The PDK used here is IHP SG13G2 with a modified .lib file: the timing, capacitance and power values were changed, while the .lef, .gds and wire RC files are unchanged. All results below are for the modified .lib, and differ from what the original PDK gives.

[src/rtl/debug_dumper.sv]
// debug_dumper: UART-commanded snapshot dumper.
//   A UART command on debug_uart_rx_in ('S', 'A', or 'D' followed by '0'+n)
//   pulses debug_start, or freezes one or all data_in channels and streams
//   them MSB-byte-first on tx_out, followed by a 0x0A terminator.
// Ports:
//   clk_in           - single clock
//   reset            - asynchronous, active-low reset
//   data_in          - CHANNELS x DATA_WIDTH monitored data, channel n at [n*DATA_WIDTH +: DATA_WIDTH]
//   debug_uart_rx_in - 8N1 command input, idle high
//   tx_out           - 8N1 dump output, idle high
//   debug_start      - one-cycle pulse on the 'S' command
//   busy             - high while a dump is in flight
//   cmd_error        - one-cycle pulse on a framing error or a rejected command
module debug_dumper #(
  parameter int CHANNELS            = 4,
  parameter int DATA_WIDTH          = 24,
  parameter int DIVIDER_TICKS       = 1023,
  parameter int DIVIDER_TICKS_WIDTH = 10
) (
  input  logic                           clk_in,
  input  logic                           reset,
  input  logic [CHANNELS*DATA_WIDTH-1:0] data_in,
  input  logic                           debug_uart_rx_in,
  output logic                           tx_out,
  output logic                           debug_start,
  output logic                           busy,
  output logic                           cmd_error
);

  localparam int NBYTES = DATA_WIDTH / 8;
  localparam logic [DIVIDER_TICKS_WIDTH-1:0] BIT_LAST  = DIVIDER_TICKS_WIDTH'(DIVIDER_TICKS - 1);
  localparam logic [DIVIDER_TICKS_WIDTH-1:0] HALF_LAST = DIVIDER_TICKS_WIDTH'(DIVIDER_TICKS / 2 - 1);
  localparam logic [7:0] BYTE_LAST = 8'(NBYTES - 1);
  localparam logic [3:0] CH_LAST   = 4'(CHANNELS - 1);
  localparam logic [3:0] CH_NUM    = 4'(CHANNELS);

  typedef enum logic [1:0] {R_IDLE, R_START, R_DATA, R_STOP} rx_state_e;
  typedef enum logic {P_IDLE, P_CHAN} p_state_e;
  typedef enum logic [2:0] {T_IDLE, T_LOAD, T_START, T_DATA, T_STOP} tx_state_e;

  logic rx_s1_q, rx_s1_d, rx_s2_q, rx_s2_d, rx_prev_q, rx_prev_d;
  rx_state_e rx_state_q, rx_state_d;
  logic [DIVIDER_TICKS_WIDTH-1:0] rx_cnt_q, rx_cnt_d;
  logic [2:0] rx_bit_q, rx_bit_d;
  logic [7:0] rx_shift_q, rx_shift_d;
  logic rx_valid_q, rx_valid_d;

  p_state_e p_state_q, p_state_d;
  logic debug_start_q, debug_start_d, cmd_error_q, cmd_error_d;

  tx_state_e tx_state_q, tx_state_d;
  logic [DIVIDER_TICKS_WIDTH-1:0] tx_cnt_q, tx_cnt_d;
  logic [2:0] tx_bit_q, tx_bit_d;
  logic [7:0] tx_shift_q, tx_shift_d;
  logic tx_q, tx_d, busy_q, busy_d;
  logic [CHANNELS*DATA_WIDTH-1:0] snap_q, snap_d;
  logic [3:0] ch_q, ch_d, last_ch_q, last_ch_d;
  logic [7:0] bi_q, bi_d;
  logic term_q, term_d;
  logic [3:0] next_ch;
  logic [7:0] next_bi;
  logic next_term;

  // Byte bi (0 = most significant) of snapshot slot ch.
  function automatic logic [7:0] pick_byte(input logic [CHANNELS*DATA_WIDTH-1:0] s,
                                           input logic [3:0] ch, input logic [7:0] bi);
    logic [7:0] r;
    r = '0;
    for (int unsigned c = 0; c < CHANNELS; c++)
      for (int unsigned k = 0; k < NBYTES; k++)
        if (4'(c) == ch && 8'(k) == bi)
          r = s[c*DATA_WIDTH + (NBYTES-1-k)*8 +: 8];
    return r;
  endfunction

  always_comb begin
    rx_s1_d    = debug_uart_rx_in;
    rx_s2_d    = rx_s1_q;
    rx_prev_d  = rx_s2_q;
    rx_state_d = rx_state_q;
    rx_cnt_d   = rx_cnt_q;
    rx_bit_d   = rx_bit_q;
    rx_shift_d = rx_shift_q;
    rx_valid_d = 1'b0;
    p_state_d     = p_state_q;
    debug_start_d = 1'b0;
    cmd_error_d   = 1'b0;
    tx_state_d = tx_state_q;
    tx_cnt_d   = tx_cnt_q;
    tx_bit_d   = tx_bit_q;
    tx_shift_d = tx_shift_q;
    tx_d       = tx_q;
    busy_d     = busy_q;
    snap_d     = snap_q;
    ch_d       = ch_q;
    last_ch_d  = last_ch_q;
    bi_d       = bi_q;
    term_d     = term_q;
    next_ch    = ch_q;
    next_bi    = bi_q;
    next_term  = term_q;

    // Receiver
    unique case (rx_state_q)
      R_IDLE: if (rx_prev_q && !rx_s2_q) begin
        rx_state_d = R_START;
        rx_cnt_d   = '0;
      end
      R_START: if (rx_cnt_q == HALF_LAST) begin
        rx_cnt_d   = '0;
        rx_bit_d   = '0;
        rx_state_d = rx_s2_q ? R_IDLE : R_DATA;
      end else rx_cnt_d = rx_cnt_q + 1'b1;
      R_DATA: if (rx_cnt_q == BIT_LAST) begin
        rx_cnt_d   = '0;
        rx_shift_d = {rx_s2_q, rx_shift_q[7:1]};
        rx_bit_d   = rx_bit_q + 1'b1;
        if (rx_bit_q == 3'd7) rx_state_d = R_STOP;
      end else rx_cnt_d = rx_cnt_q + 1'b1;
      R_STOP: if (rx_cnt_q == BIT_LAST) begin
        rx_cnt_d    = '0;
        rx_state_d  = R_IDLE;
        rx_valid_d  = rx_s2_q;
        cmd_error_d = !rx_s2_q;
      end else rx_cnt_d = rx_cnt_q + 1'b1;
      default: rx_state_d = R_IDLE;
    endcase

    // Transmitter; stop-bit end chains straight into the next start bit
    unique case (tx_state_q)
      T_IDLE: tx_d = 1'b1;
      T_LOAD: begin
        ch_d       = '0;
        bi_d       = '0;
        term_d     = 1'b0;
        tx_shift_d = pick_byte(snap_q, 4'd0, 8'd0);
        tx_d       = 1'b0;
        tx_cnt_d   = '0;
        tx_state_d = T_START;
      end
      T_START: if (tx_cnt_q == BIT_LAST) begin
        tx_cnt_d   = '0;
        tx_bit_d   = '0;
        tx_d       = tx_shift_q[0];
        tx_state_d = T_DATA;
      end else tx_cnt_d = tx_cnt_q + 1'b1;
      T_DATA: if (tx_cnt_q == BIT_LAST) begin
        tx_cnt_d = '0;
        if (tx_bit_q == 3'd7) begin
          tx_d       = 1'b1;
          tx_state_d = T_STOP;
        end else begin
          tx_bit_d   = tx_bit_q + 1'b1;
          tx_shift_d = {1'b0, tx_shift_q[7:1]};
          tx_d       = tx_shift_q[1];
        end
      end else tx_cnt_d = tx_cnt_q + 1'b1;
      T_STOP: if (tx_cnt_q == BIT_LAST) begin
        tx_cnt_d = '0;
        if (term_q) begin
          tx_state_d = T_IDLE;
          busy_d     = 1'b0;
          tx_d       = 1'b1;
        end else begin
          if (bi_q == BYTE_LAST) begin
            next_bi = '0;
            if (ch_q == last_ch_q) next_term = 1'b1;
            else next_ch = ch_q + 1'b1;
          end else next_bi = bi_q + 1'b1;
          ch_d       = next_ch;
          bi_d       = next_bi;
          term_d     = next_term;
          tx_shift_d = next_term ? 8'h0A : pick_byte(snap_q, next_ch, next_bi);
          tx_d       = 1'b0;
          tx_state_d = T_START;
        end
      end else tx_cnt_d = tx_cnt_q + 1'b1;
      default: tx_state_d = T_IDLE;
    endcase

    // Command parser; a dump only starts while TX is idle (busy low)
    if (rx_valid_q) begin
      unique case (p_state_q)
        P_IDLE: begin
          if (rx_shift_q == 8'h53) debug_start_d = 1'b1;
          else if (rx_shift_q == 8'h44) p_state_d = P_CHAN;
          else if (rx_shift_q == 8'h41 && !busy_q) begin
            snap_d     = data_in;
            last_ch_d  = CH_LAST;
            busy_d     = 1'b1;
            tx_state_d = T_LOAD;
          end else cmd_error_d = 1'b1;
        end
        P_CHAN: begin
          p_state_d = P_IDLE;
          if (rx_shift_q[7:4] == 4'h3 && rx_shift_q[3:0] < CH_NUM && !busy_q) begin
            // Single-channel dumps always use snapshot slot 0.
            snap_d = '0;
            for (int unsigned c = 0; c < CHANNELS; c++)
              if (4'(c) == rx_shift_q[3:0])
                snap_d[DATA_WIDTH-1:0] = data_in[c*DATA_WIDTH +: DATA_WIDTH];
            last_ch_d  = '0;
            busy_d     = 1'b1;
            tx_state_d = T_LOAD;
          end else cmd_error_d = 1'b1;
        end
        default: p_state_d = P_IDLE;
      endcase
    end
  end

  always_ff @(posedge clk_in or negedge reset) begin
    if (!reset) begin
      rx_s1_q       <= 1'b1;
      rx_s2_q       <= 1'b1;
      rx_prev_q     <= 1'b1;
      rx_state_q    <= R_IDLE;
      rx_cnt_q      <= '0;
      rx_bit_q      <= '0;
      rx_shift_q    <= '0;
      rx_valid_q    <= 1'b0;
      p_state_q     <= P_IDLE;
      debug_start_q <= 1'b0;
      cmd_error_q   <= 1'b0;
      tx_state_q    <= T_IDLE;
      tx_cnt_q      <= '0;
      tx_bit_q      <= '0;
      tx_shift_q    <= '0;
      tx_q          <= 1'b1;
      busy_q        <= 1'b0;
      snap_q        <= '0;
      ch_q          <= '0;
      last_ch_q     <= '0;
      bi_q          <= '0;
      term_q        <= 1'b0;
    end else begin
      rx_s1_q       <= rx_s1_d;
      rx_s2_q       <= rx_s2_d;
      rx_prev_q     <= rx_prev_d;
      rx_state_q    <= rx_state_d;
      rx_cnt_q      <= rx_cnt_d;
      rx_bit_q      <= rx_bit_d;
      rx_shift_q    <= rx_shift_d;
      rx_valid_q    <= rx_valid_d;
      p_state_q     <= p_state_d;
      debug_start_q <= debug_start_d;
      cmd_error_q   <= cmd_error_d;
      tx_state_q    <= tx_state_d;
      tx_cnt_q      <= tx_cnt_d;
      tx_bit_q      <= tx_bit_d;
      tx_shift_q    <= tx_shift_d;
      tx_q          <= tx_d;
      busy_q        <= busy_d;
      snap_q        <= snap_d;
      ch_q          <= ch_d;
      last_ch_q     <= last_ch_d;
      bi_q          <= bi_d;
      term_q        <= term_d;
    end
  end

  assign tx_out      = tx_q;
  assign debug_start = debug_start_q;
  assign busy        = busy_q;
  assign cmd_error   = cmd_error_q;

endmodule

[config.mk]
export PLATFORM = ihp-sg13g2
export DESIGN_NAME = debug_dumper
export DESIGN_NICKNAME = d
export VERILOG_FILES = /design/src/rtl/debug_dumper.sv
export SDC_FILE = /design/constraint.sdc
export NUM_CORES = 1
export LEC_CHECK = 0
export BUFFER_PORTS_ARGS = -buffer_cell sg13g2_buf_1
export CORE_ASPECT_RATIO = 0.8
export CORE_UTILIZATION = 60
export CTS_BUF_LIST = sg13g2_buf_8
export CTS_CLUSTER_DIAMETER = 200
export CTS_CLUSTER_SIZE = 8
export DETAILED_ROUTE_END_ITERATION = 16
export LIB_FILES = /design/modified/sg13g2_stdcell_typ_1p20V_25C.lib
export PLACE_DENSITY = 0.8
export SYNTH_ARGS = -nofsm -noshare
export SYNTH_HDL_FRONTEND = slang
export SYNTH_SLANG_ARGS = --single-unit
[constraint.sdc]
create_clock -name clk_in -period 2.7 [get_ports clk_in]
set_input_delay 0.135 -clock clk_in [delete_from_list [all_inputs] [get_ports clk_in]]
set_output_delay 0.135 -clock clk_in [all_outputs]
set_load 0.05 [all_outputs]
[ihp-sg13g2_excerpts/config.mk]
# Excerpt of ihp-sg13g2/config.mk
# The design's config.mk overrides what is set with ?=.
export DONT_USE_CELLS += \
sg13g2_lgcp_1 \
sg13g2_sighold \
sg13g2_slgcp_1 \
sg13g2_dfrbp_2
export MIN_ROUTING_LAYER    ?= Metal2
export MAX_ROUTING_LAYER    ?= Metal5
[ihp-sg13g2_excerpts/tech.lef]
# Excerpt of ihp-sg13g2/lef/sg13g2_tech.lef
LAYER Metal1
  TYPE ROUTING ;
  DIRECTION HORIZONTAL ;
  PITCH 0.42 ;
  WIDTH 0.16 ;
END Metal1
LAYER Metal2
  TYPE ROUTING ;
  DIRECTION VERTICAL ;
  PITCH 0.48 ;
  WIDTH 0.20 ;
END Metal2
LAYER Metal3
  TYPE ROUTING ;
  DIRECTION HORIZONTAL ;
  PITCH 0.42 ;
  WIDTH 0.20 ;
END Metal3
LAYER Metal4
  TYPE ROUTING ;
  DIRECTION VERTICAL ;
  PITCH 0.48 ;
  WIDTH 0.20 ;
END Metal4
LAYER Metal5
  TYPE ROUTING ;
  DIRECTION HORIZONTAL ;
  PITCH 0.42 ;
  WIDTH 0.20 ;
END Metal5
# Excerpt of ihp-sg13g2/lef/sg13g2_stdcell.lef
SITE CoreSite
  CLASS CORE ;
  SIZE 0.48 BY 3.78 ;
END CoreSite
[ihp-sg13g2_excerpts/setRC.tcl]
# Excerpt of ihp-sg13g2/setRC.tcl
# Resistance in kohm and capacitance in pF, per um of wire. Final timing uses extracted values instead.
set_layer_rc -layer Metal2 -resistance 2.53519E-03 -capacitance 1.69121E-04
set_layer_rc -layer Metal3 -resistance 1.54329E-03 -capacitance 1.82832E-04
set_layer_rc -layer Metal4 -resistance 6.31424E-04 -capacitance 1.66454E-04
set_layer_rc -layer Metal5 -resistance 6.84051E-04 -capacitance 8.57431E-05
set_wire_rc -signal -resistance 2.07259E-03 -capacitance 1.73072E-04
set_wire_rc -clock -resistance 2.48603E-03 -capacitance 1.44812E-04
[ihp-sg13g2_excerpts/modified/cells.lib]
/* modified .lib (not the original values) */
/* An excerpt, not the whole library; the values are the modified ones that the flow read. It holds,
   for a selection of cell families, the type with the most total area after synthesis of the first
   run. Some cells of the worst setup path after layout of the first run are included. Some of that
   path's arcs have their delay table, with only the index points near the path's slews and loads.
   Of an arc's conditions, only those that set its delay on the path are kept. The other tables are
   samples, cut to their first index points. Everything else is left out. */
/* /design/modified/sg13g2_stdcell_typ_1p20V_25C.lib (modified) */
library (sg13g2_stdcell_typ_1p20V_25C) {
  delay_model : table_lookup;
  capacitive_load_unit (1,pf);
  leakage_power_unit : "1pW";
  time_unit : "1ns";
  voltage_unit : "1V";
  input_threshold_pct_fall : 50;
  input_threshold_pct_rise : 50;
  nom_voltage : 1.2;
  output_threshold_pct_fall : 50;
  output_threshold_pct_rise : 50;
  slew_lower_threshold_pct_fall : 20;
  slew_lower_threshold_pct_rise : 20;
  slew_upper_threshold_pct_fall : 80;
  slew_upper_threshold_pct_rise : 80;
  power_lut_template (POWER_7x7ds1) {
    variable_1 : input_transition_time;
    variable_2 : total_output_net_capacitance;
  }
  lu_table_template (TIMING_DELAY_7x7ds1) {
    variable_1 : input_net_transition;
    variable_2 : total_output_net_capacitance;
  }
  power_lut_template (passive_POWER_7x1ds1) {
    variable_1 : input_transition_time;
  }
  cell (sg13g2_a221oi_1) {
    area : 14.5152;
    pin (Y) {
      direction : "output";
      function : "!((A1*A2)+(B1*B2)+C1)";
      max_capacitance : 0.3;
      timing () {
        related_pin : "B2";
        timing_sense : negative_unate;
        timing_type : combinational;
        when : "(A1 * !A2 * B1 * !C1)";
        cell_rise (TIMING_DELAY_7x7ds1) {
          index_1 ("0.174, 0.3294");
          index_2 ("0.001, 0.0234");
          values ( \
            "0.20946, 0.484574", \
            "0.252778, 0.553265" \
          );
        }
      }
    }
    pin (A1) {
      direction : "input";
      capacitance : 0.0026699;
    }
    pin (A2) {
      direction : "input";
      capacitance : 0.00270222;
    }
    pin (B1) {
      direction : "input";
      capacitance : 0.00263208;
    }
    pin (B2) {
      direction : "input";
      capacitance : 0.00271853;
    }
    pin (C1) {
      direction : "input";
      capacitance : 0.00257031;
    }
  }
  cell (sg13g2_a22oi_1) {
    area : 10.8486;
    cell_leakage_power : 283.285;
    pin (Y) {
      direction : "output";
      function : "!((A1*A2)+(B1*B2))";
      max_capacitance : 0.3;
      internal_power () {
        related_pin : "B2";
        rise_power (POWER_7x7ds1) {
          index_1 ("0.0186, 0.0966, 0.174");
          index_2 ("0.001, 0.0234, 0.039");
          values ( \
            "0.00391559, 0.00428533, 0.00426748", \
            "0.00351489, 0.00394318, 0.0040346", \
            "0.00359419, 0.00391381, 0.0039009" \
          );
        }
      }
    }
    pin (A1) {
      direction : "input";
      capacitance : 0.00279325;
    }
    pin (A2) {
      direction : "input";
      capacitance : 0.00278612;
    }
    pin (B1) {
      direction : "input";
      capacitance : 0.00273408;
    }
    pin (B2) {
      direction : "input";
      capacitance : 0.00271385;
    }
  }
  cell (sg13g2_and2_1) {
    area : 9.072;
    cell_leakage_power : 261.459;
    pin (X) {
      direction : "output";
      function : "(A*B)";
      max_capacitance : 0.3;
    }
    pin (A) {
      direction : "input";
      capacitance : 0.00277139;
    }
    pin (B) {
      direction : "input";
      capacitance : 0.00276437;
    }
  }
  cell (sg13g2_and4_1) {
    area : 14.5152;
    pin (X) {
      direction : "output";
      function : "(A*B*C*D)";
      max_capacitance : 0.3;
      timing () {
        related_pin : "A";
        timing_sense : positive_unate;
        timing_type : combinational;
        cell_fall (TIMING_DELAY_7x7ds1) {
          index_1 ("0.0966, 0.174");
          index_2 ("0.001, 0.0234");
          values ( \
            "0.152897, 0.242659", \
            "0.187911, 0.280576" \
          );
        }
      }
    }
    pin (A) {
      direction : "input";
      capacitance : 0.00258305;
    }
    pin (B) {
      direction : "input";
      capacitance : 0.00272041;
    }
    pin (C) {
      direction : "input";
      capacitance : 0.0027154;
    }
    pin (D) {
      direction : "input";
      capacitance : 0.00272407;
    }
  }
  cell (sg13g2_buf_1) {
    area : 7.2576;
    cell_leakage_power : 284.618;
    pin (X) {
      direction : "output";
      function : "A";
      max_capacitance : 0.3;
      timing () {
        related_pin : "A";
        timing_sense : positive_unate;
        timing_type : combinational;
        cell_fall (TIMING_DELAY_7x7ds1) {
          index_1 ("0.0966, 0.174, 0.3294");
          index_2 ("0.001, 0.0234, 0.039");
          values ( \
            "0.110271, 0.183355, 0.22844", \
            "0.135993, 0.210869, 0.256093", \
            "0.171215, 0.25102, 0.296122" \
          );
        }
      }
    }
    pin (A) {
      direction : "input";
      capacitance : 0.00230866;
    }
  }
  cell (sg13g2_dfrbpq_1) {
    area : 48.9888;
    cell_leakage_power : 770.879;
    pin (Q) {
      direction : "output";
      function : "IQ";
      max_capacitance : 0.3;
      timing () {
        related_pin : "CLK";
        timing_sense : non_unate;
        timing_type : rising_edge;
        cell_fall (TIMING_DELAY_7x7ds1) {
          index_1 ("0.0186, 0.0966");
          index_2 ("0.001, 0.0234, 0.039, 0.0648");
          values ( \
            "0.177428, 0.240486, 0.280291, 0.345988", \
            "0.220678, 0.283881, 0.323843, 0.389506" \
          );
        }
      }
    }
    pin (CLK) {
      direction : "input";
      capacitance : 0.00246502;
      internal_power () {
        rise_power (passive_POWER_7x1ds1) {
          index_1 ("0.0186, 0.0966");
          values ( \
            "0.0102735, 0.00991427" \
          );
        }
      }
    }
    pin (D) {
      direction : "input";
      capacitance : 0.00126346;
    }
    pin (RESET_B) {
      direction : "input";
      capacitance : 0.00452713;
    }
    ff (IQ,IQN) {
      clear : "RESET_B'";
      clocked_on : "CLK";
      next_state : "D";
    }
  }
  cell (sg13g2_inv_1) {
    area : 5.4432;
    cell_leakage_power : 149.948;
    pin (Y) {
      direction : "output";
      function : "!(A)";
      max_capacitance : 0.3;
      timing () {
        related_pin : "A";
        timing_sense : negative_unate;
        timing_type : combinational;
        cell_rise (TIMING_DELAY_7x7ds1) {
          index_1 ("0.0186, 0.0966, 0.174");
          index_2 ("0.001, 0.0234, 0.039");
          values ( \
            "0.0306414, 0.126496, 0.190924", \
            "0.0593518, 0.189795, 0.25679", \
            "0.0736944, 0.239935, 0.314743" \
          );
        }
      }
    }
    pin (A) {
      direction : "input";
      capacitance : 0.00318287;
    }
  }
  cell (sg13g2_mux2_1) {
    area : 18.144;
    cell_leakage_power : 578.897;
    pin (X) {
      direction : "output";
      function : "(!S*A0)+(S*A1)";
      max_capacitance : 0.3;
      timing () {
        related_pin : "A0";
        timing_sense : positive_unate;
        timing_type : combinational;
        cell_rise (TIMING_DELAY_7x7ds1) {
          index_1 ("0.0186, 0.0966, 0.174");
          index_2 ("0.001, 0.0234");
          values ( \
            "0.114311, 0.216491", \
            "0.165695, 0.268357", \
            "0.200662, 0.304616" \
          );
        }
      }
      internal_power () {
        related_pin : "S";
        rise_power (POWER_7x7ds1) {
          index_1 ("0.0186, 0.0966");
          index_2 ("0.001, 0.0234");
          values ( \
            "0.0118906, 0.0123892", \
            "0.0117709, 0.0122442" \
          );
        }
      }
    }
    pin (A0) {
      direction : "input";
      capacitance : 0.00336447;
    }
    pin (A1) {
      direction : "input";
      capacitance : 0.00349038;
    }
    pin (S) {
      direction : "input";
      capacitance : 0.00611088;
    }
  }
  cell (sg13g2_nand2_1) {
    area : 7.2576;
    cell_leakage_power : 105.619;
    pin (Y) {
      direction : "output";
      function : "!(A*B)";
      max_capacitance : 0.3;
    }
    pin (A) {
      direction : "input";
      capacitance : 0.00279935;
    }
    pin (B) {
      direction : "input";
      capacitance : 0.00288878;
    }
  }
  cell (sg13g2_nand4_1) {
    area : 10.8864;
    pin (Y) {
      direction : "output";
      function : "!(A*B*C*D)";
      max_capacitance : 0.3;
      timing () {
        related_pin : "C";
        timing_sense : negative_unate;
        timing_type : combinational;
        cell_rise (TIMING_DELAY_7x7ds1) {
          index_1 ("0.0186, 0.0966, 0.174");
          index_2 ("0.001, 0.0234, 0.039");
          values ( \
            "0.0411024, 0.120384, 0.173985", \
            "0.0795687, 0.174158, 0.228845", \
            "0.101857, 0.218164, 0.278024" \
          );
        }
      }
    }
    pin (A) {
      direction : "input";
      capacitance : 0.0027849;
    }
    pin (B) {
      direction : "input";
      capacitance : 0.00292003;
    }
    pin (C) {
      direction : "input";
      capacitance : 0.0029382;
    }
    pin (D) {
      direction : "input";
      capacitance : 0.00290936;
    }
  }
  cell (sg13g2_nor2_1) {
    area : 7.2576;
    cell_leakage_power : 113.605;
    pin (Y) {
      direction : "output";
      function : "!(A+B)";
      max_capacitance : 0.3;
    }
    pin (A) {
      direction : "input";
      capacitance : 0.00255417;
    }
    pin (B) {
      direction : "input";
      capacitance : 0.00245201;
    }
  }
  cell (sg13g2_nor4_1) {
    area : 10.8864;
    pin (Y) {
      direction : "output";
      function : "!(A+B+C+D)";
      max_capacitance : 0.3;
      timing () {
        related_pin : "A";
        timing_sense : negative_unate;
        timing_type : combinational;
        cell_rise (TIMING_DELAY_7x7ds1) {
          index_1 ("0.0966, 0.174, 0.3294");
          index_2 ("0.001, 0.0234, 0.039");
          values ( \
            "0.261148, 0.756045, 1.09613", \
            "0.292322, 0.791767, 1.13253", \
            "0.334887, 0.854992, 1.19684" \
          );
        }
      }
    }
    pin (A) {
      direction : "input";
      capacitance : 0.00250887;
    }
    pin (B) {
      direction : "input";
      capacitance : 0.00252252;
    }
    pin (C) {
      direction : "input";
      capacitance : 0.00249676;
    }
    pin (D) {
      direction : "input";
      capacitance : 0.00237938;
    }
  }
  cell (sg13g2_o21ai_1) {
    area : 9.072;
    cell_leakage_power : 183.628;
    pin (Y) {
      direction : "output";
      function : "!((A1+A2)*B1)";
      max_capacitance : 0.3;
      timing () {
        related_pin : "A1";
        timing_sense : negative_unate;
        timing_type : combinational;
        cell_rise (TIMING_DELAY_7x7ds1) {
          index_1 ("0.0186, 0.0966, 0.174");
          index_2 ("0.001, 0.0234, 0.039");
          values ( \
            "0.101599, 0.339913, 0.503096", \
            "0.144929, 0.389169, 0.552781", \
            "0.173104, 0.431323, 0.595534" \
          );
        }
      }
    }
    pin (A1) {
      direction : "input";
      capacitance : 0.00357384;
    }
    pin (A2) {
      direction : "input";
      capacitance : 0.00354104;
    }
    pin (B1) {
      direction : "input";
      capacitance : 0.00340221;
    }
  }
  cell (sg13g2_or3_1) {
    area : 12.7008;
    cell_leakage_power : 271.888;
    pin (X) {
      direction : "output";
      function : "(A+B+C)";
      max_capacitance : 0.3;
    }
    pin (A) {
      direction : "input";
      capacitance : 0.00262017;
    }
    pin (B) {
      direction : "input";
      capacitance : 0.00255291;
    }
    pin (C) {
      direction : "input";
      capacitance : 0.00242711;
    }
  }
  cell (sg13g2_or4_1) {
    area : 14.5152;
    pin (X) {
      direction : "output";
      function : "(A+B+C+D)";
      max_capacitance : 0.3;
      timing () {
        related_pin : "D";
        timing_sense : positive_unate;
        timing_type : combinational;
        cell_fall (TIMING_DELAY_7x7ds1) {
          index_1 ("0.0966, 0.174, 0.3294");
          index_2 ("0.001, 0.0234, 0.039");
          values ( \
            "0.209886, 0.319602, 0.371912", \
            "0.24009, 0.350309, 0.403003", \
            "0.288246, 0.400446, 0.453502" \
          );
        }
      }
    }
    pin (A) {
      direction : "input";
      capacitance : 0.00261373;
    }
    pin (B) {
      direction : "input";
      capacitance : 0.00252212;
    }
    pin (C) {
      direction : "input";
      capacitance : 0.00248903;
    }
    pin (D) {
      direction : "input";
      capacitance : 0.00240611;
    }
  }
  cell (sg13g2_xor2_1) {
    area : 14.5152;
    cell_leakage_power : 295.707;
    pin (X) {
      direction : "output";
      function : "(A^B)";
      max_capacitance : 0.3;
      timing () {
        related_pin : "A";
        timing_sense : non_unate;
        timing_type : combinational;
        cell_rise (TIMING_DELAY_7x7ds1) {
          index_1 ("0.0186, 0.0966, 0.174");
          index_2 ("0.001, 0.0234, 0.039");
          values ( \
            "0.085153, 0.276467, 0.407498", \
            "0.126642, 0.324462, 0.455919", \
            "0.152032, 0.364864, 0.497421" \
          );
        }
      }
    }
    pin (A) {
      direction : "input";
      capacitance : 0.00488348;
    }
    pin (B) {
      direction : "input";
      capacitance : 0.00436527;
    }
  }
}
# results with the modified .lib
Word-level counts from Yosys, hierarchy flattened
Index checks and enable logic that the tools add are counted.
{"block": "totals", "reg_bits": 169, "latch_bits": 0, "mem_bits_rw": 0, "mem_bits_ro": 0, "input_bits": 99, "n_memories": 0}
{"block": "classes", "addsub": 6, "mul": 0, "n_div": 0, "order_cmp": 1, "n_eq_ne": 40, "n_shift": 0, "muxes": 118, "bitwise": 1, "n_reduce_logical": 40}
{"op": "96-bit 2-to-1 mux", "count": 4}
{"op": "96-bit case mux with 2 select lines", "count": 1}
{"op": "8-bit 2-to-1 mux", "count": 23}
{"op": "24-bit 2-to-1 mux", "count": 4}
{"op": "4-bit 2-to-1 mux", "count": 11}
{"op": "3-bit 2-to-1 mux", "count": 14}
{"op": "10-bit 2-to-1 mux", "count": 4}
{"op": "1-bit 2-to-1 mux", "count": 34}
{"op": "10-bit case mux with 3 select lines", "count": 1}
{"op": "2-bit != test (second input constant)", "count": 13}
{"op": "8-bit by 7-bit == test with 1-bit output (second input constant)", "count": 3}
{"op": "8-bit case mux with 3 select lines", "count": 1}
{"op": "10-bit by 1-bit adder with 10-bit output (second input constant)", "count": 2}
{"op": "10-bit == test (second input constant)", "count": 2}
{"op": "10-bit case mux with 2 select lines", "count": 1}
{"op": "3-bit case mux with 2 select lines", "count": 3}
{"op": "2-bit by 4-bit == test with 1-bit output (first input constant)", "count": 4}
{"op": "1-bit logical AND", "count": 16}
{"op": "4-bit case mux with 2 select lines", "count": 2}
{"op": "8-bit case mux with 2 select lines", "count": 1}
{"op": "3-bit case mux with 5 select lines", "count": 1}
{"op": "5-bit AND reduction", "count": 3}
{"op": "2-bit 2-to-1 mux", "count": 7}
{"op": "10-bit by 9-bit == test with 1-bit output (second input constant)", "count": 1}
{"op": "other kinds (33)", "count": 50}

Logic depth before layout (Yosys ltp)
Gate-level depths: netlist of the first run.
{"block": "depth", "depth_word": 24, "ltp_mapped": 12, "mapped_depth_nobuf": 7}

Worst setup path after synthesis of the first run
Ideal clock, no wire load.
{"block": "synth_timing", "path_type": "register to register", "from": "register bi_q[2]", "to": "register tx_shift_q[3]", "setup_ns": 0.170, "t_arrival_ns": 2.289, "required_time_ns": 2.530, "path_slack_ns": 0.241, "stages_incl_launch_ff": 13, "synth_period_minus_slack_ns": 2.459, "cell_sequence": "dfrbpq_1 > buf_8 > or4_1 > buf_4 > nor3_2 > buf_2 > mux2_2 > or2_1 > buf_8 > buf_8 > mux4_1 > nand2_1 > a221oi_1"}
{"block": "synth_between", "elab_chain_len": 23, "elab_cells_between_ends": 49, "classes_between": "add/sub (1); eq/ne (6); mux (28); reduce/logical (14)"}
{"item": "start, declared", "line_no": "58", "text": "logic [7:0] bi_q, bi_d;"}
{"item": "start signal, assigned", "line_no": "257", "text": "bi_q <= bi_d;"}
{"item": "8-bit by 1-bit adder with 8-bit output or 8-bit by 2-bit == test with 1-bit output (tied branches)", "line_no": "169, 165"}
{"item": "8-bit 2-to-1 mux or 4-bit 2-to-1 mux (tied branches)", "line_no": "165", "text": "if (bi_q == BYTE_LAST) begin"}
{"item": "8-bit 2-to-1 mux or 4-bit 2-to-1 mux (tied branches)", "line_no": "160", "text": "if (term_q) begin"}
{"item": "8-bit 2-to-1 mux or 4-bit 2-to-1 mux (tied branches)", "line_no": "158", "text": "T_STOP: if (tx_cnt_q == BIT_LAST) begin"}
{"item": "8-bit 2-to-1 mux or 4-bit 2-to-1 mux (tied branches)", "line_no": "130", "text": "unique case (tx_state_q)"}
{"item": "8-bit logical NOT or 4-bit logical NOT (tied branches)", "line_no": "71", "text": "if (4'(c) == ch && 8'(k) == bi)"}
{"item": "1-bit logical AND", "line_no": "71"}
{"item": "8-bit 2-to-1 mux (12 in series)", "line_no": "71"}
{"item": "8-bit 2-to-1 mux *", "line_no": "173", "text": "tx_shift_d = next_term ? 8'h0A : pick_byte(snap_q, next_ch, next_bi);"}
{"item": "8-bit 2-to-1 mux *", "line_no": "160"}
{"item": "8-bit 2-to-1 mux *", "line_no": "158"}
{"item": "8-bit case mux with 3 select lines *", "line_no": "130"}
{"item": "end signal, assigned", "line_no": "251", "text": "tx_shift_q <= tx_shift_d;"}
{"item": "end, declared", "line_no": "54", "text": "logic [7:0] tx_shift_q, tx_shift_d;"}
Mark *: on every way between the ends. The rest lies on a longest branch, timed or not. The select of a mux whose other input is x is not followed.
A chain may end at the register's enable or synchronous reset.

Worst setup path after layout of the first run
{"block": "layout_timing", "from": "register bi_q[5]", "to": "register tx_shift_q[4]"}
Same word-level chain as after synthesis.

Use of the excerpt's cells after synthesis of the first run
{"cell_type": "dfrbpq_1", "count": 166, "area_um2": 8132.1}
{"cell_type": "a22oi_1", "count": 110, "area_um2": 1193.3}
{"cell_type": "mux2_1", "count": 54, "area_um2": 979.8}
{"cell_type": "nor2_1", "count": 96, "area_um2": 696.7}
{"cell_type": "o21ai_1", "count": 69, "area_um2": 626.0}
{"cell_type": "nand2_1", "count": 80, "area_um2": 580.6}
{"cell_type": "inv_1", "count": 94, "area_um2": 511.7}
{"cell_type": "buf_1", "count": 69, "area_um2": 500.8}
{"cell_type": "a221oi_1", "count": 26, "area_um2": 377.4}
{"cell_type": "nand4_1", "count": 20, "area_um2": 217.7}
{"cell_type": "xor2_1", "count": 12, "area_um2": 174.2}
{"cell_type": "and2_1", "count": 17, "area_um2": 154.2}
{"cell_type": "or3_1", "count": 7, "area_um2": 88.9}
{"cell_type": "and4_1", "count": 6, "area_um2": 87.1}
{"cell_type": "nor4_1", "count": 8, "area_um2": 87.1}
{"cell_type": "or4_1", "count": 6, "area_um2": 87.1}
{"cell_type": "types not in the excerpt (19)", "count": 191, "area_um2": 2063.0}
{"cell_type": "all cells", "count": 1031, "area_um2": 16557.7}

Slew, load and delay along the final worst setup path of the first run
Loads are pin plus wire capacitance. Wire resistance can move a delay away from a plain table lookup.
{"block": "layout_launch", "path_type": "register to register", "launch_clk_at_ns": 0.4127}
{"cell_type": "dfrbpq_1", "pins": "CLK -> Q", "edges": "rise -> fall", "input_wire_delay_ns": 0.0000, "input_transition_ns": 0.0325, "fanout": 7, "load_pF": 0.0283, "arc_delay_ns": 0.2605, "out_arrival_ns": 0.6732}
{"cell_type": "or4_1", "pins": "D -> X", "edges": "fall -> fall", "input_wire_delay_ns": 0.0002, "input_transition_ns": 0.1062, "fanout": 7, "load_pF": 0.0354, "arc_delay_ns": 0.3630, "out_arrival_ns": 1.0364}
{"cell_type": "buf_1", "pins": "A -> X", "edges": "fall -> fall", "input_wire_delay_ns": 0.0008, "input_transition_ns": 0.1752, "fanout": 5, "load_pF": 0.0238, "arc_delay_ns": 0.2123, "out_arrival_ns": 1.2495}
{"cell_type": "buf_1", "pins": "A -> X", "edges": "fall -> fall", "input_wire_delay_ns": 0.0003, "input_transition_ns": 0.1052, "fanout": 5, "load_pF": 0.0299, "arc_delay_ns": 0.2049, "out_arrival_ns": 1.4548}
{"cell_type": "nor4_1", "pins": "A -> Y", "edges": "fall -> rise", "input_wire_delay_ns": 0.0002, "input_transition_ns": 0.1272, "fanout": 1, "load_pF": 0.0042, "arc_delay_ns": 0.3451, "out_arrival_ns": 1.8000}
{"cell_type": "buf_1", "pins": "A -> X", "edges": "rise -> rise", "input_wire_delay_ns": 0.0000, "input_transition_ns": 0.2848, "fanout": 8, "load_pF": 0.0360, "arc_delay_ns": 0.2945, "out_arrival_ns": 2.0946}
{"cell_type": "a22oi_1", "pins": "B1 -> Y", "edges": "rise -> fall", "input_wire_delay_ns": 0.0003, "input_transition_ns": 0.1976, "fanout": 1, "load_pF": 0.0045, "arc_delay_ns": 0.1377, "out_arrival_ns": 2.2326}
{"cell_type": "and4_1", "pins": "A -> X", "edges": "fall -> fall", "input_wire_delay_ns": 0.0000, "input_transition_ns": 0.1546, "fanout": 1, "load_pF": 0.0054, "arc_delay_ns": 0.1972, "out_arrival_ns": 2.4298}
{"cell_type": "nand4_1", "pins": "C -> Y", "edges": "fall -> rise", "input_wire_delay_ns": 0.0001, "input_transition_ns": 0.0504, "fanout": 1, "load_pF": 0.0059, "arc_delay_ns": 0.0756, "out_arrival_ns": 2.5055}
{"cell_type": "a221oi_1", "pins": "C1 -> Y", "edges": "rise -> fall", "input_wire_delay_ns": 0.0000, "input_transition_ns": 0.0833, "fanout": 1, "load_pF": 0.0046, "arc_delay_ns": 0.0761, "out_arrival_ns": 2.5816}
{"cell_type": "a221oi_1", "pins": "B2 -> Y", "edges": "fall -> rise", "input_wire_delay_ns": 0.0000, "input_transition_ns": 0.1804, "fanout": 1, "load_pF": 0.0016, "arc_delay_ns": 0.2186, "out_arrival_ns": 2.8003}
{"block": "layout_path_end", "t_arrival_ns": 2.8003, "required_time_ns": 2.9442, "path_slack_ns": 0.1439}

# results with the modified .lib
==> metrics.txt, run 1 <==
fraction of layout cells with a size suffix above 1=0.0673; Slew Limit Fails=0; Mapped Area=approximately 17000 sq um; worst setup path class=reg -> reg; synthesized area per cell=around 16 sq um; Worst VDD drop=0.0103 V; number of CTS-inserted buffers=between 40 and 50; antenna violation net count after detailed routing=0; cell accounting for the most synthesized area=dfrbpq_1; TritonRoute pass-1 iters=5; ANT cells=0; WP data required=around 2.9 ns; min cycle time layout=about 2.6 ns; HP Class=in -> reg; GRT Util Overall=0.127; Global Route Metal2 Usage=0.306; top post-synthesis cells by area=dfrbpq_1 49%, a22oi_1 7.2%, mux2_1 5.9%; Final GP Congestion=between 0.5 and 0.6; via count=8870; num ports=between 100 and 150; Initial DRC Count=approximately 640; Worst Setup End Kind=flip-flop; Syn. warnings=1; Routed WL=between 30000 and 40000 um; Yosys cell types=35; data arrival time of the critical path=2.80 ns; GR Overflow Total=0; P&R area growth vs syn=20.6%; Final Power=approximately 5400 uW; num rows=38; Die Wd=roughly 220 um; Pwr Density=roughly 270 nW/um^2; Metal4 WL=between 2000 and 3000 um; worst-margin pin slew=roughly 0.55 ns; cell area after layout=roughly 20000 sq um; die height=~180 um; Metal3 WL=17300 um; GRT Max-Usage Layer=Metal2; wire per inst=29.6 um; Tapcells=0; Syn Inst Count=around 1000; clk_skew=0.00955 ns; GR Metal3 Demand/Resource=0.207; Slew headroom=0.781; Lkg Pwr=between 1 and 1.5 uW; hpwl dp=around 28000 um; initial antenna violation count=0; DP Area=~18000 sq um; vias in the first global route=slightly below 9000; Synth top area share=0.491; post-synthesis net count=1130; die area=a little over 40000 sq um; remaining routing DRC violations=0; CTS clock-pin slew for the worst setup and hold paths=0.04 ns; Vias/cell=between 6 and 7; worst-path fanout max=8; Max Fclk=around 390 MHz; Clock Latency Late Sink=about 0.42 ns; max-fanout violation count=1; ys flop type=dfrbpq_1; failing checks=max-fanout violations; Seq/Total Area, Yosys=0.491; DRT Metal2 WL=about 19000 um; status=complete, but fails checks; Layout Nets=1403; Starting Density=0.622; max_cap viols=0; fillers=about 1100; # setup viols final=0; CTS Buffer Depth=3; CP Launch Type=flip-flop; Yosys reg bits=roughly 170; final hold violation count=0; Clock Sinks=roughly 170; CTS HTree Levels=5; Metal4 usage=0.00434; CTS tree=built; Reg area=between 8000 and 9000 sq um; first-pass GRT wire length=around 60000 um; PortBufs=between 100 and 150; largest net degree at the start of global routing=17; Tcrit/Tclk final=0.947; clk root buf=buf_8; Multi-input gate area=~7200 sq um; core box area=about 27000 sq um
worst max-delay path, cell delays in order (launching register included):
cell and delay, ns:
dfrbpq_1 0.26, or4_1 0.36, buf_1 0.21, buf_1 0.20, nor4_1 0.35, buf_1 0.29
a22oi_1 0.14, and4_1 0.20, nand4_1 0.08, a221oi_1 0.08, a221oi_1 0.22
report_power, final:
| part | internal, uW | total, uW | switching [uW] |
|---|---|---|---|
| combinational | 151 | 285 | 134 |
| sequential | 3110 | 3140 | 31.9 |
| clock | 1240 | 1970 | 723 |
| total | 4500 | 5390 | 889 |
kinds of logic (layout without fill, tap and decap cells):
group	count (synthesis)	in the layout	share of synthesized area
simple gates	338	338	0.183
compound gates	270	270	0.170
mux	56	56	0.0627
buf+inv	181	458	0.0759
flops	166	166	0.491
xor+xnor	20	20	0.0175
worst paths after layout:
| kind | startpoint | endpoint | cells after the start | slack, ns |
|---|---|---|---|---|
| max in group asynchronous | reset | snap_q[51]$_DFFE_PN0P_ | 4 | 1.69 |
| hold / removal | data_in[83] | snap_q[83]$_DFFE_PN0P_ | 3 | 0.01 |
| setup reg to reg | bi_q[5]$_DFFE_PN0P_ | tx_shift_q[4]$_DFFE_PN0P_ | 10 | 0.14 |
| hold reg to reg | rx_s1_q$_DFF_PN1_ | rx_prev_d$_DFF_PN1_ | 0 | 0.22 |
| setup / recovery | bi_q[5]$_DFFE_PN0P_ | tx_shift_q[4]$_DFFE_PN0P_ | 10 | 0.14 |
| min in group asynchronous | reset | rx_prev_d$_DFF_PN1_ | 1 | 0.13 |
cell usage after synthesis (all sizes together) (8+ instances only):
cell	count
a22oi	110
nor3	22
dfrbpq	166
buf	87
nor4	14
nand4	20
and2	18
nand3	25
a221oi	26
nand2b	17
nand2	80
mux2	55
o21ai	69
inv	94
or2	8
nor2	98
xor2	12
a21oi	57
xnor2	8
a21o	8
per-stage QoR:
step | setup TNS [ns] | hold slack, ns | utilization | std cells | setup slack, ns
floorplan | 0 | 0.200 | - | 1031 | 0.241
global placement | 0 | 0.212 | 0.664 | 1187 | 0.199
detailed placement | 0 | 0.219 | 0.664 | 1187 | 0.127
CTS | 0 | 0.00137 | 0.748 | 1307 | 0.119
global route | -0.0175 | 0.00728 | 0.750 | 1308 | -0.0175
finish | 0 | 0.0132 | 0.750 | 1308 | 0.144
area by class of cell:
| class | instances | area share |
|---|---|---|
| clock inverter | 6 | 0.00164 |
| multi-input combinational | 684 | 0.361 |
| sequential | 166 | 0.407 |
| timing repair buffer | 309 | 0.147 |
| clock buffer | 49 | 0.0579 |
| inverter | 94 | 0.0256 |
placed cells by master (no fill, tap or decap):
| master | instances |
|---|---|
| nor3_2 | 4 |
| nor4_1 | 7 |
| a21oi_2 | 1 |
| a22oi_1 | 110 |
| xnor2_1 | 8 |
| buf_8 | 52 |
| nand2_1 | 80 |
| nand4_1 | 20 |
| nor2_1 | 96 |
| nor3_1 | 18 |
| and4_1 | 6 |
| or2_1 | 8 |
| xor2_1 | 12 |
| a21o_1 | 8 |
| buf_1 | 221 |
| or4_1 | 6 |
| nor2_2 | 2 |
| a21oi_1 | 56 |
| and2_1 | 17 |
| nand3b_1 | 6 |
| or3_1 | 7 |
| inv_1 | 100 |
| nor2b_1 | 6 |
| mux2_2 | 1 |
| nand3_1 | 25 |
| nor4_2 | 7 |
| and2_2 | 1 |
| dlygate4sd3_1 | 65 |
| and3_1 | 5 |
| mux2_1 | 54 |
| dfrbpq_1 | 166 |
| buf_4 | 3 |
| a221oi_1 | 26 |
| mux4_1 | 1 |
| nand2b_1 | 17 |
| buf_2 | 17 |
| o21ai_1 | 69 |
metal layers:
| layer | share of wire | up-vias |
|---|---|---|
| Metal5 | 0.0034 | - |
| Metal1 | - | 4313 |
| Metal3 | 0.45 | 406 |
| Metal2 | 0.48 | 4143 |
| Metal4 | 0.068 | 8 |
sequential cells by signal, summed over array words and instances (netlist names), 2 cells and up:
register / cells
tx_shift_q: 8
tx_cnt_q: 10
snap_q: 96
rx_state_q: 2
bi_q: 8
ch_q: 4
rx_shift_q: 8
tx_bit_q: 3
rx_bit_q: 3
rx_cnt_q: 10
tx_state_q: 3
timing repair:
action / 4_1_cts / 5_1_grt
hold buffers: 65 / 0
gates resized for setup: 0 / 8
hold endpoints to repair: 65 / 0
endpoints found under the setup margin: 0 / 15
setup buffers: 0 / 1
Note: power is estimated with default switching activity, not from simulation.
==> run 2, diff against run 1 <==
==> constraint.sdc (replaced) <==
create_clock -name clk_in -period 2.5 [get_ports clk_in]
set_input_delay 0.125 -clock clk_in [delete_from_list [all_inputs] [get_ports clk_in]]
set_output_delay 0.125 -clock clk_in [all_outputs]
set_load 0.05 [all_outputs]
# results with the modified .lib
==> metrics.txt, run 2 (synthesis results as in run 1) <==
status=complete, but fails checks (unchanged); failing checks=max-fanout violations (unchanged); die area=40500 sq um (unchanged); WP data required=2.74 ns (was 2.94 ns); combinational cell fraction of total power=0.054 (was 0.053); Lkg Pwr=1.22 uW (was 1.25 uW); Reg-to-Reg End=tx_shift_q[5]$_DFFE_PN0P_ (was tx_shift_q[4]$_DFFE_PN0P_); worst setup path class=reg -> reg (unchanged); r2r worst-path depth=9 (was 10); worst-path fanout max=7 (was 8); Max stage delay on crit path=0.33 ns (was 0.36 ns); Post-Place Worst Slack=0.0352 ns (was 0.127 ns); ANT cells=0 (unchanged); Tapcells=0 (unchanged); Slew headroom=0.782 (was 0.781); setup TNS=0 ns (unchanged); data arrival time of the critical path=2.68 ns (was 2.80 ns); number of CTS-inserted buffers=49 (unchanged); Vias/cell=6.99 (was 6.78); max-fanout violation count=1 (unchanged); Clk pwr share=0.365 (was 0.364); clk_skew=0.0141 ns (was 0.00955 ns); remaining routing DRC violations=0 (unchanged); HP Class=in -> reg (unchanged); number of flip-flops in the largest register=96 (unchanged); num ports=103 (unchanged); via count=9361 (was 8870); die height=184 um (unchanged); initial antenna violation count=0 (unchanged); final hold violation count=0 (unchanged); Layout Nets=1434 (was 1403); CTS HTree Levels=5 (unchanged); Metal3 WL=18200 um (was 17300 um); TritonRoute pass-1 iters=5 (unchanged); core box area=26600 sq um (unchanged); fraction of layout cells with a size suffix above 1=0.0747 (was 0.0673); RSZ-0062 raised after global routing=yes; max_cap viols=0 (unchanged); GR Overflow Total=0 (unchanged); Worst path slowest cell=or4_1 (unchanged); DRT Metal2 WL=19600 um (was 18600 um); # setup viols final=0 (unchanged); fillers=1045 (was 1078); Metal4 WL=3810 um (was 2640 um); commonest non-fill, non-tap cell in the layout=buf_1 (unchanged); Routed WL=41600 um (was 38700 um); Slew Limit Fails=0 (unchanged); Worst VDD drop=0.00307 V (was 0.0103 V); CTS clock-pin slew for the worst setup and hold paths=0.04 ns (about the same); final setup margin=0.0662 ns (was 0.144 ns); P&R area growth vs syn=22.2% (was 20.6%); num rows=38 (unchanged); CP Launch Type=flip-flop (unchanged); vias in the first global route=9079 (was 8781); worst-margin pin slew=0.546 ns (was 0.550 ns); Final Power=5850 uW (was 5390 uW); hold-critical path endpoint=snap_q[20]$_DFFE_PN0P_ (was snap_q[83]$_DFFE_PN0P_); min cycle time layout=2.43 ns (was 2.56 ns); Final GP Congestion=0.565 (was 0.570); hpwl dp=29000 um (was 28300 um); Die Wd=221 um (unchanged); Clock Sinks=166 (unchanged); hold slack=0.0166 ns (was 0.0132 ns); largest registers=snap_q x96, rx_cnt_q x10, tx_cnt_q x10 (unchanged); most frequent cells in the layout=244 x buf_1, 166 x dfrbpq_1, 110 x a22oi_1, 100 x inv_1, 95 x nor2_1 (was 221 x buf_1, 166 x dfrbpq_1, 110 x a22oi_1, 100 x inv_1, 96 x nor2_1); internal reg-to-reg setup slack=0.07 ns (was 0.14 ns); Psw=979 uW (was 889 uW); sequential power share=0.581 (was 0.583); Max Fclk=411 MHz (was 391 MHz); largest net degree at the start of global routing=17 (unchanged); GRT Util Overall=0.135 (was 0.127); Switching Share=0.167 (was 0.165); Inst Count DP=1205 (was 1187); Starting Density=0.622 (unchanged); Tcrit/Tclk final=0.974 (was 0.947); Worst Setup End Kind=flip-flop (unchanged); CTS tree=built (unchanged); CTS Buffer Depth=3 (unchanged); hold path start=data_in[20] (was data_in[83]); antenna violation net count after detailed routing=0 (unchanged); Clock Latency Late Sink=0.42 ns (about the same); clk root buf=buf_8 (unchanged); Initial DRC Count=909 (was 643); Pint=4870 uW (was 4500 uW); reg2reg start=bi_q[2]$_DFFE_PN0P_ (was bi_q[5]$_DFFE_PN0P_); Non-Filler Instances=1339 (was 1308); PortBufs=102 (unchanged); first-pass GRT wire length=63000 um (was 60100 um); wire per inst=31.1 um (was 29.6 um); Most flops, register=snap_q (unchanged); hold path cells=3 (unchanged); Pwr Density=289 nW/um^2 (was 270 nW/um^2); Cell Chain, Critical Path=or4_1 -> buf_1 -> nor4_2 -> a22oi_1 -> buf_1 -> nor2_2 -> and3_1 -> a221oi_1 -> a221oi_1 (was or4_1 -> buf_1 -> buf_1 -> nor4_1 -> buf_1 -> a22oi_1 -> and4_1 -> nand4_1 -> a221oi_1 -> a221oi_1)
-- run 2: cell count changes in the layout (fill, tap and decap cells not counted) --
cell	before	now
buf_4	3	4
nor2_1	96	95
nor4_2	7	8
nand2_1	80	79
nor2_2	2	3
mux2_2	1	2
mux2_1	54	53
buf_1	221	244
nand2_2	0	1
buf_2	17	24
nor4_1	7	6
-- run 2: through the flow --
stage | utilization | area (sq um)
floorplan | - | 16600
global placement | 0.668 | 17800
detailed placement | 0.668 | 17800
CTS | 0.752 | 20000
global route | 0.760 | 20200
finish | 0.760 | 20200
-- run 2: routing by layer --
metal,vias to the layer above,GRT usage,share of wire
Metal1,4387,-,-
Metal3,613,0.214,0.44
Metal4,9,0.00803,0.092
Metal2,4352,0.328,0.47
Metal5,-,0,0.0011
-- run 2: timing repair --
action | in CTS | in global routing
resized for setup | 0 | 20
hold buffers | 64 | 1
hold endpoints to repair | 64 | 1
setup buffers | 0 | 14
endpoints found under the setup margin | 0 | 45
-- run 2: power by group through the flow --
stage	logic [uW]	clock network, uW	registers [uW]
2_1_floorplan	137	0	3410
3_3_place_gp	236	0	3430
3_5_place_dp	243	0	3430
4_1_cts	302	2120	3390
5_1_grt	341	2250	3400
6_report	318	2130	3400
-- run 2: how the worst max path moves through the flow --
stage / start / end / cells past startpoint
after floorplan: bi_q[2]$_DFFE_PN0P_ / tx_shift_q[3]$_DFFE_PN0P_ / 12
after global placement: bi_q[2]$_DFFE_PN0P_ / tx_shift_q[7]$_DFFE_PN0P_ / 9
after detailed placement: bi_q[2]$_DFFE_PN0P_ / tx_shift_q[4]$_DFFE_PN0P_ / 10
after CTS: bi_q[2]$_DFFE_PN0P_ / tx_shift_q[4]$_DFFE_PN0P_ / 10
after global routing: bi_q[2]$_DFFE_PN0P_ / tx_shift_q[6]$_DFFE_PN0P_ / 9
final: bi_q[2]$_DFFE_PN0P_ / tx_shift_q[5]$_DFFE_PN0P_ / 9
-- run 2: cell type report --
cell class	count	area [sq um]	share of cell area
Multi-Input combinational cell	684	7220	0.357
Timing Repair Buffer	340	3180	0.157
Clock buffer	49	1160	0.0571
Sequential cell	166	8130	0.402
Clock inverter	6	32.7	0.00161
Inverter	94	512	0.0253
-- run 2: worst max-delay path: cells and delay by family (launching register included) --
family	cells	cell delay, ns
compound gates	3	0.51
flops	1	0.20
buf+inv	2	0.40
simple gates	4	1.17
==> run 3, diff against run 2 <==
--- a/config.mk
+++ b/config.mk
@@ -13,7 +13,7 @@
 export CTS_CLUSTER_SIZE = 8
 export DETAILED_ROUTE_END_ITERATION = 16
 export LIB_FILES = /design/modified/sg13g2_stdcell_typ_1p20V_25C.lib
-export PLACE_DENSITY = 0.8
+export PLACE_DENSITY_LB_ADDON = 0.08
 export SYNTH_ARGS = -nofsm -noshare
 export SYNTH_HDL_FRONTEND = slang
 export SYNTH_SLANG_ARGS = --single-unit
# results with the modified .lib
==> metrics.txt, run 3 (synthesis results as in run 1) <==
combinational cell fraction of total power=0.054 (about the same); HP Class=in -> reg (unchanged); Clock Sinks=166 (unchanged); status=complete, but fails checks (unchanged); die area=40500 sq um (unchanged); most frequent cells in the layout=248 x buf_1, 166 x dfrbpq_1, 110 x a22oi_1, 100 x inv_1, 95 x nor2_1 (was 244 x buf_1, 166 x dfrbpq_1, 110 x a22oi_1, 100 x inv_1, 95 x nor2_1); P&R area growth vs syn=23.6% (was 22.2%); core box area=26600 sq um (unchanged); Lkg Pwr=1.17 uW (was 1.22 uW); CTS HTree Levels=5 (unchanged); Tcrit/Tclk final=1.00 (was 0.974); Max Fclk=400 MHz (was 411 MHz); Worst path slowest cell=or4_1 (unchanged); Clk pwr share=0.362 (was 0.365); TritonRoute pass-1 iters=4 (was 5); Most flops, register=snap_q (unchanged); first-pass GRT wire length=59900 um (was 63000 um); num rows=38 (unchanged); number of CTS-inserted buffers=49 (unchanged); internal reg-to-reg setup slack=-0.002 ns (was 0.07 ns); WP data required=2.76 ns (was 2.74 ns); CTS tree=built (unchanged); Cell Chain, Critical Path=buf_1 -> nand2b_1 -> or4_1 -> nand2_1 -> or2_2 -> buf_8 -> buf_16 -> mux2_1 -> a221oi_1 -> a221oi_1 (was or4_1 -> buf_1 -> nor4_2 -> a22oi_1 -> buf_1 -> nor2_2 -> and3_1 -> a221oi_1 -> a221oi_1); RSZ-0062 raised after global routing=yes (unchanged); Worst VDD drop=0.00933 V (was 0.00307 V); worst setup path class=reg -> reg (unchanged); Worst Setup End Kind=flip-flop (unchanged); PortBufs=102 (unchanged); ANT cells=0 (unchanged); crit path capture=tx_shift_q[0]$_DFFE_PN0P_ (was tx_shift_q[5]$_DFFE_PN0P_); Pwr Density=284 nW/um^2 (was 289 nW/um^2); via count=8874 (was 9361); Reg-to-Reg End=tx_shift_q[0]$_DFFE_PN0P_ (was tx_shift_q[5]$_DFFE_PN0P_); max_cap viols=0 (unchanged); GRT Util Overall=0.128 (was 0.135); worst-path fanout max=6 (was 7); setup TNS=-0.00249 ns (was 0 ns); data arrival time of the critical path=2.76 ns (was 2.68 ns); die height=184 um (unchanged); final core occ=0.769 (was 0.760); Max stage delay on crit path=0.34 ns (was 0.33 ns); CP Launch Type=flip-flop (unchanged); Layout Nets=1444 (was 1434); Slew headroom=0.789 (was 0.782); number of flip-flops in the largest register=96 (unchanged); CP most frequent cell=a221oi_1; Die Wd=221 um (unchanged); max-fanout violation count=1 (unchanged); Final GP Congestion=0.536 (was 0.565); final setup margin=-0.00249 ns (was 0.0662 ns); sequential power share=0.584 (was 0.581); Routed WL=39300 um (was 41600 um); clk_skew=0.0168 ns (was 0.0141 ns); Tapcells=0 (unchanged); hpwl dp=29200 um (was 29000 um); Slew Limit Fails=0 (unchanged); # setup viols final=1 (was 0); clk root buf=buf_8 (unchanged); GR Overflow Total=0 (unchanged); fraction of layout cells with a size suffix above 1=0.0712 (was 0.0747); worst-margin pin slew=0.529 ns (was 0.546 ns); wire per inst=29.1 um (was 31.1 um); reg2reg start=ch_q[1]$_DFFE_PN0P_ (was bi_q[2]$_DFFE_PN0P_); fillers=1099 (was 1045); DP Area=17800 sq um (about the same); antenna violation net count after detailed routing=0 (unchanged); Final Power=5820 uW (was 5850 uW); largest registers=snap_q x96, rx_cnt_q x10, tx_cnt_q x10 (unchanged); commonest non-fill, non-tap cell in the layout=buf_1 (unchanged); Starting Density=0.622 (unchanged); r2r worst-path depth=10 (was 9); initial antenna violation count=0 (unchanged); Initial DRC Count=624 (was 909); cell area after layout=20500 sq um (was 20200 sq um); CTS Buffer Depth=3 (unchanged); CTS clock-pin slew for the worst setup and hold paths=0.04 ns (about the same); Clock Latency Late Sink=0.43 ns (was 0.42 ns); Switching Share=0.162 (was 0.167); Psw=945 uW (was 979 uW); Pint=4870 uW (about the same); Worst Setup SP=ch_q[1]$_DFFE_PN0P_ (was bi_q[2]$_DFFE_PN0P_); largest net degree at the start of global routing=17 (unchanged); num ports=103 (unchanged); failing checks=max-fanout violations, negative setup slack (was max-fanout violations); Vias/cell=6.58 (was 6.99); min cycle time layout=2.50 ns (was 2.43 ns); remaining routing DRC violations=0 (unchanged); final hold violation count=0 (unchanged); vias in the first global route=8879 (was 9079)
-- run 3: cell count changes in the layout (fill, tap and decap cells not counted), sizes merged --
cell and delta:
dlygate4sd3 +9, buf +1
-- run 3: cell type report --
class	count	area [sq um]	area share
Multi-Input combinational cell	684	7220	0.353
Inverter	94	512	0.0250
Sequential cell	166	8130	0.397
Clock buffer	49	1160	0.0565
Timing Repair Buffer	350	3410	0.167
Clock inverter	6	32.7	0.00160
-- run 3: power groups by stage --
stage / clock, uW / combinational (uW) / sequential [uW]
CTS: 2120 / 301 / 3390
detailed placement: 0 / 239 / 3430
global placement: 0 / 233 / 3430
global route: 2240 / 340 / 3400
floorplan: 0 / 137 / 3410
finish: 2110 / 315 / 3400
-- run 3: what timing repair did --
item,CTS,global route
hold buffers,71,3
setup buffers,5,12
endpoints found under the setup margin,6,23
hold endpoints to repair,71,3
gates resized for setup,2,13
pin swaps,2,14
-- run 3: routing by layer --
metal / global-route usage / vias up / wire length (um)
Metal1: - / 4408 / -
Metal3: 0.219 / 359 / 18200
Metal4: 0.00315 / 6 / 2200
Metal5: 0 / - / 27
Metal2: 0.297 / 4101 / 18900
-- run 3: worst min path at each step --
| stage | start | to | depth (start not counted) |
|---|---|---|---|
| 6_report | data_in[7] | snap_q[7]$_DFFE_PN0P_ | 3 |
| 5_1_grt | data_in[7] | snap_q[7]$_DFFE_PN0P_ | 3 |
| 4_1_cts | data_in[89] | snap_q[89]$_DFFE_PN0P_ | 3 |
| 3_5_place_dp | rx_s1_q$_DFF_PN1_ | rx_prev_d$_DFF_PN1_ | 0 |
| 3_3_place_gp | rx_s1_q$_DFF_PN1_ | rx_prev_d$_DFF_PN1_ | 0 |
| 2_1_floorplan | debug_uart_rx_in | rx_s1_q$_DFF_PN1_ | 1 |
-- run 3: per-stage QoR --
stage,worst slack (ns),hold WS [ns],cells
floorplan,0.0407,0.190,1031
global placement,0.0683,0.213,1203
CTS,0.0121,0.000643,1334
finish,-0.00249,0.0199,1349
global route,-0.0695,0.00822,1349
detailed placement,-0.127,0.217,1203
-- run 3: critical path: cells and delay by family, from the launching register on --
family | cells | cell delay [ns]
mux | 1 | 0.24
flops | 1 | 0.26
simple gates | 4 | 0.99
buf+inv | 3 | 0.43
compound gates | 2 | 0.41
